`src/rtl/alu_sequencer_pkg.sv`:
```
// Shared opcode and state encodings for the risc-me ALU sequencer.
package alu_sequencer_pkg;

  // Opcodes 0..3 double as ALU mode codes.
  typedef enum logic [2:0] {
    OP_ADD  = 3'd0,
    OP_SUB  = 3'd1,
    OP_AND  = 3'd2,
    OP_OR   = 3'd3,
    OP_LDI  = 3'd4,
    OP_JZ   = 3'd5,
    OP_JC   = 3'd6,
    OP_HALT = 3'd7
  } opcode_e;

  typedef enum logic [2:0] {
    S_FETCH     = 3'd0,
    S_DECODE    = 3'd1,
    S_EXECUTE   = 3'd2,
    S_WRITEBACK = 3'd3,
    S_OPERAND   = 3'd4,
    S_HALT      = 3'd5
  } state_e;

  localparam int         NREGS_DEF    = 4;
  localparam logic [7:0] RESET_PC_DEF = 8'h00;

  function automatic logic is_alu_op(input opcode_e op);
    return (op == OP_ADD) || (op == OP_SUB) || (op == OP_AND) || (op == OP_OR);
  endfunction

endpackage

```
`src/rtl/alu_sequencer_regfile.sv`:
```
// General register file: two operand read ports, one debug read port,
// one synchronous write port, synchronous active-low clear.
module alu_sequencer_regfile #(
  parameter int NREGS = 4
) (
  input  logic       clk,
  input  logic       rst_n,
  input  logic [1:0] ra_a_i,
  input  logic [1:0] ra_b_i,
  input  logic [1:0] ra_dbg_i,
  output logic [7:0] rd_a_o,
  output logic [7:0] rd_b_o,
  output logic [7:0] rd_dbg_o,
  input  logic       we_i,
  input  logic [1:0] waddr_i,
  input  logic [7:0] wdata_i
);

  logic [7:0] regs_q [NREGS];

  always_ff @(posedge clk) begin
    if (!rst_n) begin
      for (int i = 0; i < NREGS; i++) begin
        regs_q[i] <= 8'h00;
      end
    end else if (we_i) begin
      regs_q[waddr_i] <= wdata_i;
    end
  end

  assign rd_a_o   = regs_q[ra_a_i];
  assign rd_b_o   = regs_q[ra_b_i];
  assign rd_dbg_o = regs_q[ra_dbg_i];

endmodule

```
`src/rtl/alu_sequencer.sv`:
```
// Instruction fetch/decode controller driving the external 8-bit ALU and
// writing its registered results back to the register file.
//
// state     | meaning
// FETCH     | latch instruction at pc, pc+1
// DECODE    | ALU op: latch operands/mode; LDI/JZ/JC: to OPERAND; HALT: stop
// EXECUTE   | alu_enable high for this single cycle
// WRITEBACK | rd <= alu_out, capture Z/C
// OPERAND   | consume byte at pc: load rd or conditional jump
// HALT      | frozen until reset
module alu_sequencer
  import alu_sequencer_pkg::*;
#(
  parameter int         NREGS    = NREGS_DEF,
  parameter logic [7:0] RESET_PC = RESET_PC_DEF
) (
  input  logic       clk,
  input  logic       rst_n,
  output logic [7:0] imem_addr,
  input  logic [7:0] imem_data,
  output logic       alu_enable,
  output logic [2:0] alu_mode,
  output logic [7:0] alu_a,
  output logic [7:0] alu_b,
  input  logic [7:0] alu_out,
  input  logic       alu_zero,
  input  logic       alu_carry,
  output logic       halted,
  input  logic [1:0] dbg_sel,
  output logic [7:0] dbg_data
);

  state_e     state_q;
  opcode_e    op_q;
  logic [1:0] rd_q;
  logic [1:0] rs_q;
  logic [7:0] pc_q;
  logic [7:0] pc_d;
  logic       z_q;
  logic       c_q;
  logic       alu_enable_q;
  logic [2:0] alu_mode_q;
  logic [7:0] alu_a_q;
  logic [7:0] alu_b_q;
  logic       halted_q;

  logic [7:0] rf_rd_a;
  logic [7:0] rf_rd_b;
  logic       rf_we;
  logic [1:0] rf_waddr;
  logic [7:0] rf_wdata;
  logic       branch_taken;

  // Instruction bit 4 carries no meaning.
  logic unused_ir_bit;
  assign unused_ir_bit = imem_data[4];

  alu_sequencer_regfile #(
    .NREGS(NREGS)
  ) u_regfile (
    .clk      (clk),
    .rst_n    (rst_n),
    .ra_a_i   (rd_q),
    .ra_b_i   (rs_q),
    .ra_dbg_i (dbg_sel),
    .rd_a_o   (rf_rd_a),
    .rd_b_o   (rf_rd_b),
    .rd_dbg_o (dbg_data),
    .we_i     (rf_we),
    .waddr_i  (rf_waddr),
    .wdata_i  (rf_wdata)
  );

  assign branch_taken = ((op_q == OP_JZ) && z_q) || ((op_q == OP_JC) && c_q);

  always_comb begin
    pc_d = pc_q;
    case (state_q)
      S_FETCH:   pc_d = pc_q + 8'd1;
      S_OPERAND: pc_d = branch_taken ? imem_data : pc_q + 8'd1;
      default:   pc_d = pc_q;
    endcase
  end

  always_comb begin
    rf_we    = 1'b0;
    rf_waddr = rd_q;
    rf_wdata = alu_out;
    if (state_q == S_WRITEBACK) begin
      rf_we = 1'b1;
    end else if ((state_q == S_OPERAND) && (op_q == OP_LDI)) begin
      rf_we    = 1'b1;
      rf_wdata = imem_data;
    end
  end

  always_ff @(posedge clk) begin
    if (!rst_n) begin
      state_q      <= S_FETCH;
      pc_q         <= RESET_PC;
      op_q         <= OP_ADD;
      rd_q         <= 2'd0;
      rs_q         <= 2'd0;
      z_q          <= 1'b0;
      c_q          <= 1'b0;
      alu_enable_q <= 1'b0;
      alu_mode_q   <= 3'd0;
      alu_a_q      <= 8'h00;
      alu_b_q      <= 8'h00;
      halted_q     <= 1'b0;
    end else begin
      pc_q <= pc_d;
      case (state_q)
        S_FETCH: begin
          op_q    <= opcode_e'(imem_data[7:5]);
          rd_q    <= imem_data[3:2];
          rs_q    <= imem_data[1:0];
          state_q <= S_DECODE;
        end
        S_DECODE: begin
          if (is_alu_op(op_q)) begin
            alu_a_q      <= rf_rd_a;
            alu_b_q      <= rf_rd_b;
            alu_mode_q   <= op_q;
            alu_enable_q <= 1'b1;
            state_q      <= S_EXECUTE;
          end else if (op_q == OP_HALT) begin
            halted_q <= 1'b1;
            state_q  <= S_HALT;
          end else begin
            state_q <= S_OPERAND;
          end
        end
        S_EXECUTE: begin
          alu_enable_q <= 1'b0;
          state_q      <= S_WRITEBACK;
        end
        S_WRITEBACK: begin
          // The ALU flags have no reset, so a local copy is kept.
          z_q     <= alu_zero;
          c_q     <= alu_carry;
          state_q <= S_FETCH;
        end
        S_OPERAND: begin
          state_q <= S_FETCH;
        end
        S_HALT: begin
          state_q <= S_HALT;
        end
        default: begin
          alu_enable_q <= 1'b0;
          state_q      <= S_FETCH;
        end
      endcase
    end
  end

  assign imem_addr  = pc_q;
  assign alu_enable = alu_enable_q;
  assign alu_mode   = alu_mode_q;
  assign alu_a      = alu_a_q;
  assign alu_b      = alu_b_q;
  assign halted     = halted_q;

endmodule

```
`config.mk`:
```
export PLATFORM = asap7
export DESIGN_NAME = alu_sequencer
export DESIGN_NICKNAME = d
export VERILOG_FILES = /design/src/rtl/alu_sequencer_pkg.sv /design/src/rtl/alu_sequencer_regfile.sv /design/src/rtl/alu_sequencer.sv
export SDC_FILE = /design/constraint.sdc
export NUM_CORES = 1
export LEC_CHECK = 0
export ABC_AREA = 1
export BUFFER_PORTS_ARGS = -buffer_cell BUFx2_ASAP7_75t_R
export CAP_MARGIN = 5
export CORE_ASPECT_RATIO = 0.6
export CORE_MARGIN = 1
export CORE_UTILIZATION = 30
export CORNER = BC
export CTS_CLUSTER_SIZE = 20
export DETAILED_ROUTE_END_ITERATION = 10
export PLACE_DENSITY = 0.49
export SYNTH_ARGS = -nofsm -noshare
export SYNTH_HDL_FRONTEND = slang
export SYNTH_SLANG_ARGS = --single-unit
```
`constraint.sdc`:
```
# times in ps, capacitances in fF
create_clock -name clk -period 217 [get_ports clk]
set_input_delay 65.1 -clock clk [delete_from_list [all_inputs] [get_ports clk]]
set_output_delay 65.1 -clock clk [all_outputs]
set_load 10 [all_outputs]
```
==> reports/metrics.cfg <==
[synthesis]
netlist_top_cells_area = DFFHQNx1 35%, AO21x1 16%, OAI21x1 6.5%
yosys.cell_count.top_type = AO21x1
synthesis.nets = 534
netlist_instances = 512
synthArstFlopShare_pct = 0
yosys-top-cells-count = 109 x AO21x1, 86 x INVx1, 73 x DFFHQNx1
netlist_area_um2 = 61.1
netlist-cell-type-count = 28
yosysTopAreaCell = DFFHQNx1
synth_top_area_share_pct = 34.8
seq_area_frac_synth_pct = 34.8
ys_warn_count = 1
ys_ff_latch = 73
postSynthAreaPerCell_um2 = 0.119
ys.flop_type = DFFHQNx1

[global_route]
grt_pass1_vias = 4393
grt_max_degree = 18
grt-ovfl-total = 0
grt_pass1_wl_um = 2340
gr-usage-all-layers_pct = 7.22

[critical_path]
r2r-end = imem_addr[7]
cp_top_family = flip-flops
worstPathArrival_ps = 161
path_cells = AO21x1 -> AO21x1 -> NAND2x2 -> BUFx6f
reg2reg_depth = 9
cp_slowest_cell = DFFHQNx1
reg2reg_slack_ps = 13
crit_cells = 4
r2r-start = state_q[0]
cp-end-kind = primary output
crit_buf_inv = 1
crit_required_ps = 152
path_max_fanout = 3
startpoint = u_regfile.regs_q[3][5]
critPathMaxStageDelay_ps = 44
crit_type = flip-flop to primary output
cp_common_cell = AO21x1
cp-start-kind = flip-flop
worstSetupEndpoint = dbg_data[5]

[placement]
port_buffers = 58
hpwl_um = 1200
place_area_um2 = 69.5
place_ws_ps = -31.8
gp_congestion = 0.590

[sta]
finalCritPeriodShare_pct = 104
finalSetupViolCount = 8
hold_ws_ps = 35.0
rsz0062_at_grt = true
clock_skew_ps = 3.10
hold_viol = 0
final.setup.tns_ps = -39.0
finalMaxSlewViolations = 0
min_period_ps = 226
setup_slack_ps = -8.66
max_freq_mhz = 4430
worst_slew_pin_slew_ps = 96.2
slew_headroom_pct = 69.9

[routing]
via_count = 4756
drt-initial-drc-count = 83
drc = 0
wire_per_inst_um = 2.19
avgViaCountPerCell = 6.87
wl_um = 1520
m2_length_um = 727
firstDrtPassIters = 4
wl_m3_um = 612
routed-wl-m4_um = 135
drtAntennaViolNets = 0

[power_and_ir_drop]
switching_share_pct = 39.0
p_switching_mw = 0.682
vdd_drop_max_uv = 5080
cellLeakagePower_nw = 46.2
power.density_nw_per_um2 = 23700
internal_power_mw = 1.06
seqPwrFrac_pct = 36.8
power.share.clock_pct = 22.7
pwr-share-comb_pct = 40.5

[floorplan]
die_w_um = 20.4
dieArea_um2 = 267
coreArea_um2 = 198
ios = 59
initial_utilization_pct = 30.8
die_height_um = 13.1
fp-row-count = 40

[clocking]
clk_path_buf_depth = 2
clockRootBuffer = BUFx4
htree_levels = 3
clkSinkCount = 73
cts_tree = built
cts_buffers = 9
clock_latency_ps = 48
path_clk_slew_ps = 18

[run_status]
violations = negative setup slack
outcome = finished with violations

[layout]
finish.utilization_pct = 37.2
antenna_cells = 0
area.growth.synth_to_final_pct = 20.7
num-fill-cells = 1004
final_area_um2 = 73.7
drive_above_1_share_pct = 28.9
fin_nets = 629

[min_path]
min-delay-start = alu_b[7]
hp-class = flip-flop to flip-flop

[job]
max_cap_violations = 0

==> repair_timing <==
action	in CTS	in global routing
endpoints found under the setup margin	8	9
setup buffers	15	0
hold buffers	0	0
hold endpoints to repair	0	0
resized for setup	35	1
pin swaps	9	5
==> stage by stage <==
step / total power [mW] / cells
2_1_floorplan: 1.22 / 512
3_3_place_gp: 1.35 / 661
3_5_place_dp: 1.36 / 661
4_1_cts: 1.76 / 692
5_1_grt: 1.80 / 692
6_report: 1.75 / 692
==> cell type report <==
cell class                      count  area, um^2  share of cell area [%]
Multi-Input combinational cell    332        34.7                    47.0
Sequential cell                    73        21.3                    28.9
Timing Repair Buffer              104        9.56                    13.0
Inverter                           87        3.94                    5.34
Tap cell                           80        2.33                    3.16
Clock buffer                       16        1.92                    2.61
==> kinds of logic after synthesis <==
logic type / count (synthesis) / share of synthesized area [%]
buffers and inverters: 107 / 9.14
AND/OR/NAND/NOR: 119 / 18.9
AO/OA/AOI/OAI: 211 / 36.6
flip-flops: 73 / 34.8
XOR/XNOR: 2 / 0.525
==> worst min-delay path by stage <==
stage | to | cells after the start
2_1_floorplan | alu_b[0] | 1
3_3_place_gp | alu_b[3] | 1
3_5_place_dp | alu_b[2] | 1
4_1_cts | imem_addr[0] | 3
5_1_grt | imem_addr[0] | 3
6_report | alu_b[7] | 1
==> flip-flops by register name (all words and copies together), names as in the netlist, 3 cells and up <==
signal / cells
alu_a: 8
alu_b: 8
alu_mode: 3
imem_addr: 8
op_q: 3
state_q: 3
u_regfile.regs_q: 32
==> routing by layer <==
layer	share of wire (%)	global-route usage, %	up-vias
M1	-	-	1885
M2	48	19.1	2564
M3	40	11.9	257
M4	8.9	2.81	50
M5	2.7	1.68	0
M6	0	0	0
M7	0	0	-
==> power groups by stage <==
stage                     registers, mW  logic (mW)  clock network, mW
after CTS                         0.643       0.709              0.404
after detailed placement          0.663       0.694                  0
after global routing              0.646       0.738              0.420
after global placement            0.663       0.691                  0
after floorplan                   0.651       0.569                  0
final                             0.643       0.707              0.396
==> worst reg2reg max path, stage by stage (launching register included) <==
cell and delay [ps]:
DFFHQNx2 56, NAND2x2 25, INVx1 14, NAND2x1 16, INVx1 14, NAND2x1 30, NOR2x1 15, NOR2x1 10
OAI21x1 8, NOR2x1 8
==> layout by cell type, fill, tap and decap left out, drive strengths merged, types with 4 or more instances in the layout <==
| cell type | instances |
|---|---|
| OA211 | 7 |
| AOI221 | 7 |
| OAI21 | 34 |
| AO21 | 109 |
| AND2 | 16 |
| NOR2 | 42 |
| OAI22 | 8 |
| INV | 87 |
| BUF | 120 |
| OA21 | 9 |
| NAND2 | 48 |
| NAND3 | 4 |
| AOI21 | 32 |
| DFFHQN | 73 |
Note: power is estimated with default switching activity, not from simulation.
